--- config.mk ---
export PLATFORM = asap7
export DESIGN_NAME = anc_lms_update
export DESIGN_NICKNAME = d
export VERILOG_FILES = /design/src/rtl/anc_pkg.sv /design/src/rtl/anc_tap_delay.sv /design/src/rtl/anc_lms_update.sv
export SDC_FILE = /design/constraint.sdc
export NUM_CORES = 1
export LEC_CHECK = 0
export ABC_CLOCK_PERIOD_IN_PS = 3130
export BUFFER_PORTS_ARGS = -buffer_cell BUFx2_ASAP7_75t_R
export CAP_MARGIN = 20
export CORE_UTILIZATION = 60
export CORNER = BC
export CTS_CLUSTER_DIAMETER = 8
export CTS_CLUSTER_SIZE = 30
export DETAILED_ROUTE_END_ITERATION = 16
export PLACE_DENSITY = 0.79
export SLEW_MARGIN = 20
export SYNTH_ARGS = -nofsm -noshare
export SYNTH_HDL_FRONTEND = slang
export SYNTH_HIERARCHICAL = 1
export SYNTH_MINIMUM_KEEP_SIZE = 0
export SYNTH_SLANG_ARGS = --single-unit
--- constraint.sdc ---
# times in ps, capacitances in fF
create_clock -name Clk_100M -period 3130 [get_ports Clk_100M]
set_clock_uncertainty 15 [all_clocks]
set_input_delay 782.5 -clock Clk_100M [delete_from_list [all_inputs] [get_ports Clk_100M]]
set_output_delay 782.5 -clock Clk_100M [all_outputs]
set_load 2 [all_outputs]
--- src/rtl/anc_pkg.sv ---
// rtl/anc_pkg.sv - shared ANC types, constants, FSM states and saturating add
package anc_pkg;

  localparam int DATA_W   = 11;
  localparam int TAPS     = 16;
  localparam int MU_SHIFT = 6;
  localparam int IDX_W    = 4;
  localparam int PROD_W   = 2 * DATA_W;
  localparam int D_SHIFT  = DATA_W - 1 + MU_SHIFT;

  typedef logic signed [DATA_W-1:0] sample_t;
  typedef logic signed [PROD_W-1:0] prod_t;

  localparam sample_t SAT_MAX = {1'b0, {(DATA_W-1){1'b1}}};
  localparam sample_t SAT_MIN = {1'b1, {(DATA_W-1){1'b0}}};

  typedef enum logic [1:0] {
    ST_IDLE,
    ST_UPDATE,
    ST_DONE
  } state_t;

  // One guard bit is enough: a sign flip between the top two bits means overflow.
  function automatic sample_t sat_add(input sample_t a, input sample_t b);
    logic [DATA_W:0] s;
    s = {a[DATA_W-1], a} + {b[DATA_W-1], b};
    if (s[DATA_W] != s[DATA_W-1]) begin
      return s[DATA_W] ? SAT_MIN : SAT_MAX;
    end
    return s[DATA_W-1:0];
  endfunction

endpackage

--- src/rtl/anc_tap_delay.sv ---
// rtl/anc_tap_delay.sv - reference-sample tap delay line with indexed read port
module anc_tap_delay
  import anc_pkg::*;
#(
  parameter int DEPTH = TAPS,
  parameter int WIDTH = DATA_W,
  parameter int IW    = IDX_W
) (
  input  logic             clk,
  input  logic             rst_n,
  input  logic             shift_en,
  input  logic             clr,
  input  logic [WIDTH-1:0] din,
  input  logic [IW-1:0]    rd_idx,
  output logic [WIDTH-1:0] rd_data
);

  logic [WIDTH-1:0] x [DEPTH];

  always_ff @(posedge clk or negedge rst_n) begin
    if (!rst_n) begin
      for (int i = 0; i < DEPTH; i++) x[i] <= '0;
    end else if (clr) begin
      for (int i = 0; i < DEPTH; i++) x[i] <= '0;
    end else if (shift_en) begin
      x[0] <= din;
      for (int i = 1; i < DEPTH; i++) x[i] <= x[i-1];
    end
  end

  assign rd_data = x[rd_idx];

endmodule

--- src/rtl/anc_lms_update.sv ---
// rtl/anc_lms_update.sv - sign-correct power-of-two-step LMS weight update, one tap per clock
module anc_lms_update
  import anc_pkg::*;
(
  input  logic              Clk_100M,
  input  logic              Reset_n,
  input  logic              FilterEN,
  input  logic              Synch,
  input  logic              Clear,
  input  logic [DATA_W-1:0] SigIn,
  input  logic [DATA_W-1:0] ErrIn,
  output logic [DATA_W-1:0] Wz,
  output logic [IDX_W-1:0]  WzIdx,
  output logic              WzValid,
  output logic              Busy,
  output logic              Overrun
);

  state_t             state;
  logic [IDX_W-1:0]   k;
  logic               synch_q;
  sample_t            e_r;
  sample_t            w [TAPS];

  logic               synch_rise;
  logic               clr_now;
  logic               edge_det;
  logic [IDX_W-1:0]   calc_idx;
  logic [DATA_W-1:0]  x_rd;
  sample_t            x_op;
  sample_t            e_op;
  prod_t              prod;
  sample_t            d;
  sample_t            w_new;

  assign synch_rise = Synch & ~synch_q & FilterEN;
  assign clr_now    = Clear & (state == ST_IDLE);
  assign edge_det   = synch_rise & (state == ST_IDLE) & ~Clear;

  // Tap 0 is computed in the edge cycle straight from the inputs so the
  // registered outputs carry tap k during cycle E+1+k; UPDATE works one tap ahead.
  assign calc_idx = (state == ST_IDLE) ? '0 : k + 1'b1;
  assign x_op     = edge_det ? $signed(SigIn) : $signed(x_rd);
  assign e_op     = edge_det ? $signed(ErrIn) : e_r;
  assign prod     = prod_t'(x_op) * prod_t'(e_op);
  assign d        = sample_t'(prod >>> D_SHIFT);
  assign w_new    = sat_add(w[calc_idx], d);

  anc_tap_delay u_tap_delay (
    .clk      (Clk_100M),
    .rst_n    (Reset_n),
    .shift_en (edge_det),
    .clr      (clr_now),
    .din      (SigIn),
    .rd_idx   (calc_idx),
    .rd_data  (x_rd)
  );

  always_ff @(posedge Clk_100M or negedge Reset_n) begin
    if (!Reset_n) begin
      state   <= ST_IDLE;
      k       <= '0;
      synch_q <= 1'b0;
      e_r     <= '0;
      Wz      <= '0;
      WzIdx   <= '0;
      WzValid <= 1'b0;
      Busy    <= 1'b0;
      Overrun <= 1'b0;
      for (int i = 0; i < TAPS; i++) w[i] <= '0;
    end else begin
      synch_q <= Synch;
      WzValid <= 1'b0;
      case (state)
        ST_IDLE: begin
          if (clr_now) begin
            Overrun <= 1'b0;
            for (int i = 0; i < TAPS; i++) w[i] <= '0;
          end else if (edge_det) begin
            e_r           <= $signed(ErrIn);
            k             <= '0;
            Busy          <= 1'b1;
            state         <= ST_UPDATE;
            w[calc_idx]   <= w_new;
            Wz            <= w_new;
            WzIdx         <= calc_idx;
            WzValid       <= 1'b1;
          end
        end
        ST_UPDATE: begin
          if (synch_rise) Overrun <= 1'b1;
          if (k == IDX_W'(TAPS - 1)) begin
            state <= ST_DONE;
          end else begin
            k             <= k + 1'b1;
            w[calc_idx]   <= w_new;
            Wz            <= w_new;
            WzIdx         <= calc_idx;
            WzValid       <= 1'b1;
          end
        end
        ST_DONE: begin
          if (synch_rise) Overrun <= 1'b1;
          Busy  <= 1'b0;
          state <= ST_IDLE;
        end
        default: begin
          Busy  <= 1'b0;
          state <= ST_IDLE;
        end
      endcase
    end
  end

endmodule
==> summary.md, run 1 <==
| Metric | Value |
|---|---|
| Status | finished, final reports clean |
| Register area share after synthesis | 37.98% |
| Unrepaired setup endpoints after global routing | false |
| CP Data Required Time | 3174 ps |
| Top-count cell post-synth | INVx1 |
| Yosys cell types | 45 |
| Tot GR Track Use | 12.43% |
| Layout net count | 3168 |
| FP Rows | 93 |
| Worst slew pin tran | 315.1 ps |
| Antenna Cells | 0 |
| H-tree depth | 1 |
| Fraction of layout cells with a size suffix above 1 | 26.51% |
| CTS Buf Count | 30 |
| Hpwl dp | 5.381 mm |
| CTS clk-pin slew, worst paths | 14 ps |
| Top cells by area, synth | DFFASRHQNx1, OA211x2, NAND2x1 |
| Pin count of the biggest net entering global routing | 142 |
| Worst setup SP type | primary input |
| Synthesized area per cell | 0.1383 µm² |
| Initial drt markers | 999 |
| Overflow after GRT | 0 |
| Multi-input gate area | 201.6 µm² |
| DR pass1 iterations | 5 |
| Clock latency at the later pin of the worst-skew pair | 83 ps |
| Highest clock rate | 0.5659 GHz |
| Vias in the first global route | 24300 |
| First-pass GRT wire length | 12.61 mm |
| Synth cell count leaders | INVx1, DFFASRHQNx1, NAND2x1 |
| Sequential Area | 147.1 µm² |
| Ys async rst share | 100.0% |
| Postcts setup bufs | 0 |
| GPL Wtd Cong | 0.5973 |
| DR vias/cell | 8.166 |
| Yosys reg bits | 388 |
| Filler cells | 3157 |
| Clk Tree Root Cell | BUFx8 |
| Worst hold path class | reg2reg |
| DRC Markers | 0 |
| Post-CTS sizing | 0 |
| Critical Path End Type | register |
| Max capacitance violation total | 0 |
| Die Wd | 27.40 µm |
| Area grow syn2layout | 6.815% |
| Mapped cell area | 387.2 µm² |
| DIE HEIGHT | 27.40 µm |
| Max Slew Vio Count | 0 |
| CTS max path bufs | 3 |
| YS warnings | 33 |
| CTS Hold Bufs | 0 |
| Total negative setup slack | 0 ps |
| Wire per inst | 2.403 µm |
| DIE AREA | 751.0 µm² |
| Top cell type's share of synthesized area | 37.98% |
| # IOs | 45 |
| Slew HR | 1.528% |
| Final WL | 7.938 mm |
| PortBufs | 44 |
| Detailed-route via count | 26980 |
| Crit path DAT | 1811 ps |
| Final setup fails | 0 |
| Core Region | 635.9 µm² |
| Ys flop type | DFFASRHQNx1 |
| Mapped Cells | 2801 |
| WS Path Type | in2reg |
| Final ANT Viol Nets | 0 |
| Initial Utilization | 60.89% |
| Period minus WS final | 1767 ps |
| Clk sink count | 388 |
| Final Hold Viols | 0 |
| CTS tree | done |
| Crit share post-route | 56.45% |
| Yosys top cell by area | DFFASRHQNx1 |
| Crit path max fanout | 32 |
[layout by cell type (no fill, tap or decap), drive strengths merged, types with 16 or more instances in the layout]
cell type  instances
INV              435
DFFASRHQN        388
TIEHI            388
NAND2            369
OA211            328
OAI22            155
AND2             134
AO21             101
FA                94
BUF               94
OR3               65
OAI21             52
XNOR2             52
NOR2              47
OR2               42
OA21              39
AND3              34
MAJ               32
AND4              27
AO32              26
XOR2              22
OA33              22
AO22              17
AOI21             16
[cell families after synthesis]
logic type      Yosys count  synth area share (%)
other cells               2               0.02259
buf+inv                 660                 9.947
xor+xnor                 74                 3.069
flops                   388                 37.98
fa+ha+maj               126                 6.039
compound gates          791                 25.09
simple gates            760                 17.85
[path summary, 6_finish.rpt]
path                            startpoint            endpoint  slack, ps  depth (start not counted)
worst min-delay path                 w[10]               w[10]         23                          1
max in group asynchronous          Reset_n  u_tap_delay/x[100]       2143                          3
worst min register to register       w[10]               w[10]         23                          1
worst max register to register    state[1]               w[17]       1680                         33
min in group asynchronous          Reset_n               Wz[4]        690                          1
worst max-delay path                 Synch               w[17]       1363                         27
[worst max-delay path, cell delays in order]
cell	delay, ps
BUFx2	14
NAND3x1	31
OR3x1	19
BUFx3	37
INVx3	32
AND2x2	24
AO21x1	41
XNOR2x2	31
XNOR2x2	21
AND2x2	29
FAx1	92
INVx1	34
FAx1	83
FAx1	49
INVx1	15
FAx1	86
NOR2x1	27
MAJx2	26
OR4x1	27
OR3x1	23
AND4x2	29
OR3x1	25
AO221x2	32
AND5x1	31
OA211x2	42
AO21x1	71
OAI22x1	30
[sequential cells by signal (all words and copies together) (netlist names)]
name / cells
Busy: 1
Overrun: 1
Wz: 11
WzIdx: 4
WzValid: 1
e_r: 11
k: 4
state: 2
synch_q: 1
u_tap_delay/x: 176
w: 176
[per-layer routing]
layer / global-route usage, % / vias to the layer above / share of wire [%] / wire [µm]
M1: - / 9417 / - / -
M2: 30.16 / 15040 / 32 / 2551
M3: 26.75 / 2368 / 52 / 4146
M4: 1.968 / 150 / 14 / 1077
M5: 1.688 / 2 / 2.0 / 161
M6: 0 / 0 / 0.013 / 1
M7: 0 / - / 0 / 0
[through the flow]
| stage | util (%) | hold slack (ps) | std cells | worst slack, ps | cell area, µm² |
|---|---|---|---|---|---|
| 2_1_floorplan | - | 21.56 | 3187 | 1472 | 404.1 |
| 3_3_place_gp | 62.26 | 22.67 | 3243 | 1319 | 395.9 |
| 3_5_place_dp | 62.34 | 22.88 | 3245 | 1296 | 396.4 |
| 4_1_cts | 64.89 | 22.98 | 3301 | 1373 | 412.7 |
| 5_1_grt | 65.04 | 24.30 | 3304 | 1332 | 413.6 |
| 6_report | 65.04 | 22.96 | 3304 | 1363 | 413.6 |
[final cells by class]
cell class	instances	area share, %
clock buffers	32	2.333
clock inverters	24	1.597
inverters	426	4.533
multi-input cells	1751	48.74
flip-flops and latches	388	35.56
well taps	233	1.643
tie cells	388	4.103
repair buffers	62	1.491
Power of run 1 is left out: the tool's default activity adds up to more than one toggle a clock period on the data nets, which glitch-free logic cannot reach.
==> inputs of run 2 (changes only) <==
--- a/config.mk
+++ b/config.mk
@@ -5,7 +5,7 @@
 export SDC_FILE = /design/constraint.sdc
 export NUM_CORES = 1
 export LEC_CHECK = 0
-export ABC_CLOCK_PERIOD_IN_PS = 3130
+export ABC_CLOCK_PERIOD_IN_PS = 1640
 export BUFFER_PORTS_ARGS = -buffer_cell BUFx2_ASAP7_75t_R
 export CAP_MARGIN = 20
 export CORE_UTILIZATION = 60
==> constraint.sdc (replaced) <==
# times in ps, capacitances in fF
create_clock -name Clk_100M -period 1640 [get_ports Clk_100M]
set_clock_uncertainty 15 [all_clocks]
set_input_delay 410 -clock Clk_100M [delete_from_list [all_inputs] [get_ports Clk_100M]]
set_output_delay 410 -clock Clk_100M [all_outputs]
set_load 2 [all_outputs]
==> summary.md, run 2 (synthesized netlist as in run 1, its figures left out) <==
| Metric | Value |
|---|---|
| Post-CTS sizing | 0 |
| DIE HEIGHT | 27.40 µm |
| Crit path max fanout | 47 |
| CTS max path bufs | 3 |
| CTS Buf Count | 29 |
| Hold Path End | w[10] |
| R2R Setup Slk | 214 ps |
| Final WL | 7.915 mm |
| Worst hold start | w[10] |
| Clk sink count | 388 |
| Final WS setup | 214.0 ps |
| Unrepaired setup endpoints after global routing | false |
| Area grow syn2layout | 7.037% |
| Hpwl dp | 5.398 mm |
| Antenna Cells | 0 |
| FP Rows | 93 |
| Period minus WS final | 1426 ps |
| Initial drt markers | 1090 |
| PortBufs | 44 |
| Crit share post-route | 86.95% |
| Final setup fails | 0 |
| DR pass1 iterations | 4 |
| Top flop regs | u_tap_delay/x x176, w x176 |
| DIE AREA | 751.0 µm² |
| Worst hold path class | reg2reg |
| DR vias/cell | 8.169 |
| Layout net count | 3172 |
| Worst slew pin tran | 222.2 ps |
| Crit path DAT | 1468 ps |
| Postcts setup bufs | 0 |
| Worst R2R Start | state[1] |
| Initial Utilization | 60.89% |
| H-tree depth | 1 |
| Clk Tree Root Cell | BUFx8 |
| Fraction of layout cells with a size suffix above 1 | 26.58% |
| Worst Hold Depth | 1 |
| Total negative setup slack | 0 ps |
| GPL Wtd Cong | 0.5962 |
| Status | finished, final reports clean |
| FF-to-FF End | w[83] |
| Clock latency at the later pin of the worst-skew pair | 81 ps |
| Post-route cell area | 414.5 µm² |
| Most common cell after layout, fill and taps aside | INVx1 |
| Worst r2r path cells | 27 |
| Max capacitance violation total | 0 |
| Wire per inst | 2.393 µm |
| Highest clock rate | 0.7012 GHz |
| Pre-CTS WS | 178.7 ps |
| CTS Hold Bufs | 0 |
| # IOs | 45 |
| DRC Markers | 0 |
| CTS tree | done |
| Max Slew Vio Count | 0 |
| Overflow after GRT | 0 |
| WS Path Type | reg2reg |
| First-pass GRT wire length | 12.56 mm |
| Die Wd | 27.40 µm |
| Most frequent cells in the layout | INVx1, DFFASRHQNx1, TIEHIx1, NAND2x1, OA211x2 |
| CP Data Required Time | 1682 ps |
| Worst setup SP type | register |
| Pin count of the biggest net entering global routing | 172 |
| CTS clk-pin slew, worst paths | 14 ps |
| Detailed-route via count | 27020 |
| Final ANT Viol Nets | 0 |
| DP Area | 397.1 µm² |
| Slew HR | 30.57% |
| Tot GR Track Use | 12.37% |
| Critical Path End Type | register |
| Final Hold Viols | 0 |
| Core Region | 635.9 µm² |
| Vias in the first global route | 24090 |
[run 2: cell count changes in the layout (fill, tap and decap cells not counted), moves of 2 or more]
cell / change
BUFx12: -4
BUFx3: +4
CKINVDCx8: -2
CKINVDCx12: +3
CKINVDCx10: -2
CKINVDCx6p67: +4
[run 2: routing by layer]
| metal | track usage, % | vias to the layer above | share of wire (%) | wire length (µm) |
|---|---|---|---|---|
| M4 | 1.622 | 160 | 13 | 1020 |
| M1 | - | 9420 | - | - |
| M3 | 26.29 | 2269 | 52 | 4102 |
| M2 | 30.60 | 15160 | 33 | 2601 |
| M6 | 0 | 0 | 0.038 | 3 |
| M5 | 1.826 | 5 | 2.4 | 187 |
| M7 | 0 | - | 0 | 0 |
[run 2: area by class of cell]
cell class                 instances  area, µm²
fill                            3134      221.4
clock buffer                      29      8.865
tie                              388      16.97
inverter                         426      18.75
clock inverter                    25      7.523
sequential                       388      147.1
multi-input combinational       1751      201.6
timing repair buffer              67      6.896
tap                              233      6.794
[run 2: worst max-delay path, cell delays in order, from the launching register on]
cell,delay (ps)
DFFASRHQNx1,74
NAND2x2,67
NAND2x2,72
INVx2,89
INVx1,116
OA211x2,71
OA33x2,31
AND2x4,16
OA31x2,23
OR2x2,34
AND2x2,38
FAx1,91
INVx1,35
FAx1,83
FAx1,50
INVx1,15
FAx1,84
NOR2x1,27
MAJx2,26
OR4x1,27
OR3x1,23
AND4x2,28
OR3x1,25
AO221x2,32
AND5x1,30
OA211x2,43
AO21x1,70
OAI22x1,31
[run 2: how the worst max path moves through the flow]
stage	startpoint	slack, ps	depth (start not counted)	endpoint
4_1_cts	state[1]	227	27	w[83]
3_5_place_dp	Synch	179	26	w[116]
3_3_place_gp	Synch	198	26	w[116]
6_report	state[1]	214	27	w[83]
2_1_floorplan	FilterEN	355	34	w[83]
5_1_grt	state[1]	170	27	w[116]
[run 2: per-stage QoR]
stage,std cells,hold slack [ps],util (%)
2_1_floorplan,3187,21.56,-
3_3_place_gp,3246,22.76,62.29
3_5_place_dp,3250,22.93,62.45
4_1_cts,3304,23.17,65.03
5_1_grt,3307,23.69,65.18
6_report,3307,23.18,65.18
Power of run 2 is left out for the same reason.
==> inputs of run 3 (changes only) <==
--- a/config.mk
+++ b/config.mk
@@ -5,15 +5,15 @@
 export SDC_FILE = /design/constraint.sdc
 export NUM_CORES = 1
 export LEC_CHECK = 0
+export ABC_AREA = 1
 export ABC_CLOCK_PERIOD_IN_PS = 1640
 export BUFFER_PORTS_ARGS = -buffer_cell BUFx2_ASAP7_75t_R
 export CAP_MARGIN = 20
-export CORE_UTILIZATION = 60
+export CORE_UTILIZATION = 30
 export CORNER = BC
 export CTS_CLUSTER_DIAMETER = 8
 export CTS_CLUSTER_SIZE = 30
 export DETAILED_ROUTE_END_ITERATION = 16
-export PLACE_DENSITY = 0.79
 export SLEW_MARGIN = 20
 export SYNTH_ARGS = -nofsm -noshare
 export SYNTH_HDL_FRONTEND = slang
==> summary.md, run 3 <==
| Metric | Value |
|---|---|
| Yosys top cell by area | DFFASRHQNx1 |
| Filler cells | 6753 |
| Pin count of the biggest net entering global routing | 131 |
| Initial drt markers | 677 |
| Synthesized area per cell | 0.1297 µm² |
| # IOs | 45 |
| Final setup fails | 0 |
| Worst hold slack | 26.53 ps |
| Post-layout utilization of the core | 32.35% |
| CTS clk-pin slew, worst paths | 10 ps |
| Most Crowded Layer GR | M2 |
| Area grow syn2layout | 6.739% |
| Yosys cell types | 43 |
| CP Data Required Time | 1679 ps |
| Crit path max-delay family | simple AND/OR/NAND/NOR gates |
| Wire per inst | 2.417 µm |
| Register area share after synthesis | 33.72% |
| Final WL | 9.627 mm |
| Clk Tree Root Cell | BUFx8 |
| Slew HR | 30.55% |
| H-tree depth | 2 |
| PortBufs | 44 |
| DRC Markers | 0 |
| WS Path Type | in2reg |
| Critical Path End Type | register |
| Top-count cell post-synth | INVx1 |
| Max Slew Vio Count | 0 |
| Final ANT Viol Nets | 0 |
| Sequential Area | 147.1 µm² |
| Post-CTS sizing | 0 |
| Die Wd | 40.13 µm |
| Max capacitance violation total | 0 |
| Overflow after GRT | 0 |
| Top cells by area, synth | DFFASRHQNx1, AOI21x1, OAI21x1 |
| CTS Buf Count | 34 |
| Yosys reg bits | 388 |
| DP Area | 448.4 µm² |
| Synth cell count leaders | INVx1, DFFASRHQNx1, AO21x1 |
| Crit path max fanout | 64 |
| DIE AREA | 1610 µm² |
| Period minus WS final | 1450 ps |
| CTS tree | done |
| Worst hold path class | reg2reg |
| DR pass1 iterations | 4 |
| CTS max path bufs | 3 |
| Mapped cell area | 436.2 µm² |
| Bufs and invs on worst path | 6 |
| Final Hold Viols | 0 |
| Most common cell after layout, fill and taps aside | INVx1 |
| Hpwl dp | 6.165 mm |
| Crit path DAT | 1489 ps |
| Top cell type's share of synthesized area | 33.72% |
| Total negative setup slack | 0 ps |
| Status | finished, final reports clean |
| Post-route cell area | 465.6 µm² |
| Unrepaired setup endpoints after global routing | false |
| Multi-input gate area | 245.8 µm² |
| Initial Utilization | 30.31% |
| Worst setup SP type | primary input |
| Most frequent cells in the layout | INVx1, DFFASRHQNx1, TIEHIx1, AO21x1, AOI21x1 |
| Clock latency at the later pin of the worst-skew pair | 78 ps |
| Mapped Cells | 3362 |
| Detailed-route via count | 30110 |
| GR M3 Demand/Resource | 14.52% |
| Top flop regs | u_tap_delay/x x176, w x176 |
| R2R Setup Slk | 238 ps |
| Antenna Cells | 0 |
| Vias in the first global route | 27670 |
| Fraction of layout cells with a size suffix above 1 | 12.25% |
| Crit share post-route | 88.42% |
| DIE HEIGHT | 40.13 µm |
| GPL Wtd Cong | 0.5530 |
| Tot GR Track Use | 7.112% |
| Highest clock rate | 0.6896 GHz |
| Slowest CP cell | FAx1 |
| Clk sink count | 388 |
| Worst slew pin tran | 222.2 ps |
| Core Region | 1439 µm² |
| M2 Track Usage GR | 17.69% |
| DR vias/cell | 7.558 |
| Layout net count | 3729 |
| CP peak stage delay | 81 ps |
| Postcts setup bufs | 0 |
| Ys flop type | DFFASRHQNx1 |
| FP Rows | 140 |
| Ys async rst share | 100.0% |
| YS warnings | 33 |
| First-pass GRT wire length | 15.01 mm |
| CTS Hold Bufs | 0 |
| Grt M4 use | 1.405% |
-- run 3: path summary, 6_finish.rpt --
| check | from | to | depth (start not counted) |
|---|---|---|---|
| max in group asynchronous | Reset_n | u_tap_delay/x[133] | 4 |
| worst min-delay path | w[54] | w[54] | 1 |
| worst max-delay path | Clear | w[4] | 32 |
| min in group asynchronous | Reset_n | WzValid | 1 |
| worst max register to register | k[3] | w[4] | 39 |
| worst min register to register | w[54] | w[54] | 1 |
-- run 3: worst register-to-register path, delay by kind of cell (launching register included) --
kind,cells,stage delay [ps]
AND/OR/NAND/NOR,15,437
buffers and inverters,8,313
AO/OA/AOI/OAI,11,272
adder cells (fa/ha/maj),4,224
flip-flops,1,76
XOR/XNOR,1,43
-- run 3: per-layer routing --
layer	wire length [µm]	vias to the layer above
M5	174	0
M2	3891	17630
M4	780	118
M3	4780	1421
M6	0	0
M1	-	10940
M7	0	-
-- run 3: cell type report --
cell class                      instances  area share, %
Multi-Input combinational cell       2217          52.79
Sequential cell                       388          31.59
Inverter                              508          4.813
Tie cell                              388          3.645
Clock buffer                           40          2.358
Tap cell                              351          2.198
Timing Repair Buffer                   71          1.406
Clock inverter                         20          1.203
-- run 3: kinds of logic after synthesis --
group	share of synthesized area [%]
simple gates	16.45
fa+ha+maj	4.459
flops	33.72
other cells	0.02006
compound gates	32.97
buf+inv	9.988
xor+xnor	2.393
-- run 3: stage by stage --
| step | cells | setup slack [ps] |
|---|---|---|
| finish | 3983 | 189.9 |
| global route | 3983 | 148.5 |
| CTS | 3981 | 210.7 |
| detailed placement | 3921 | 129.6 |
| global placement | 3921 | 146.5 |
| floorplan | 3748 | 396.3 |
Power of run 3 is left out for the same reason.
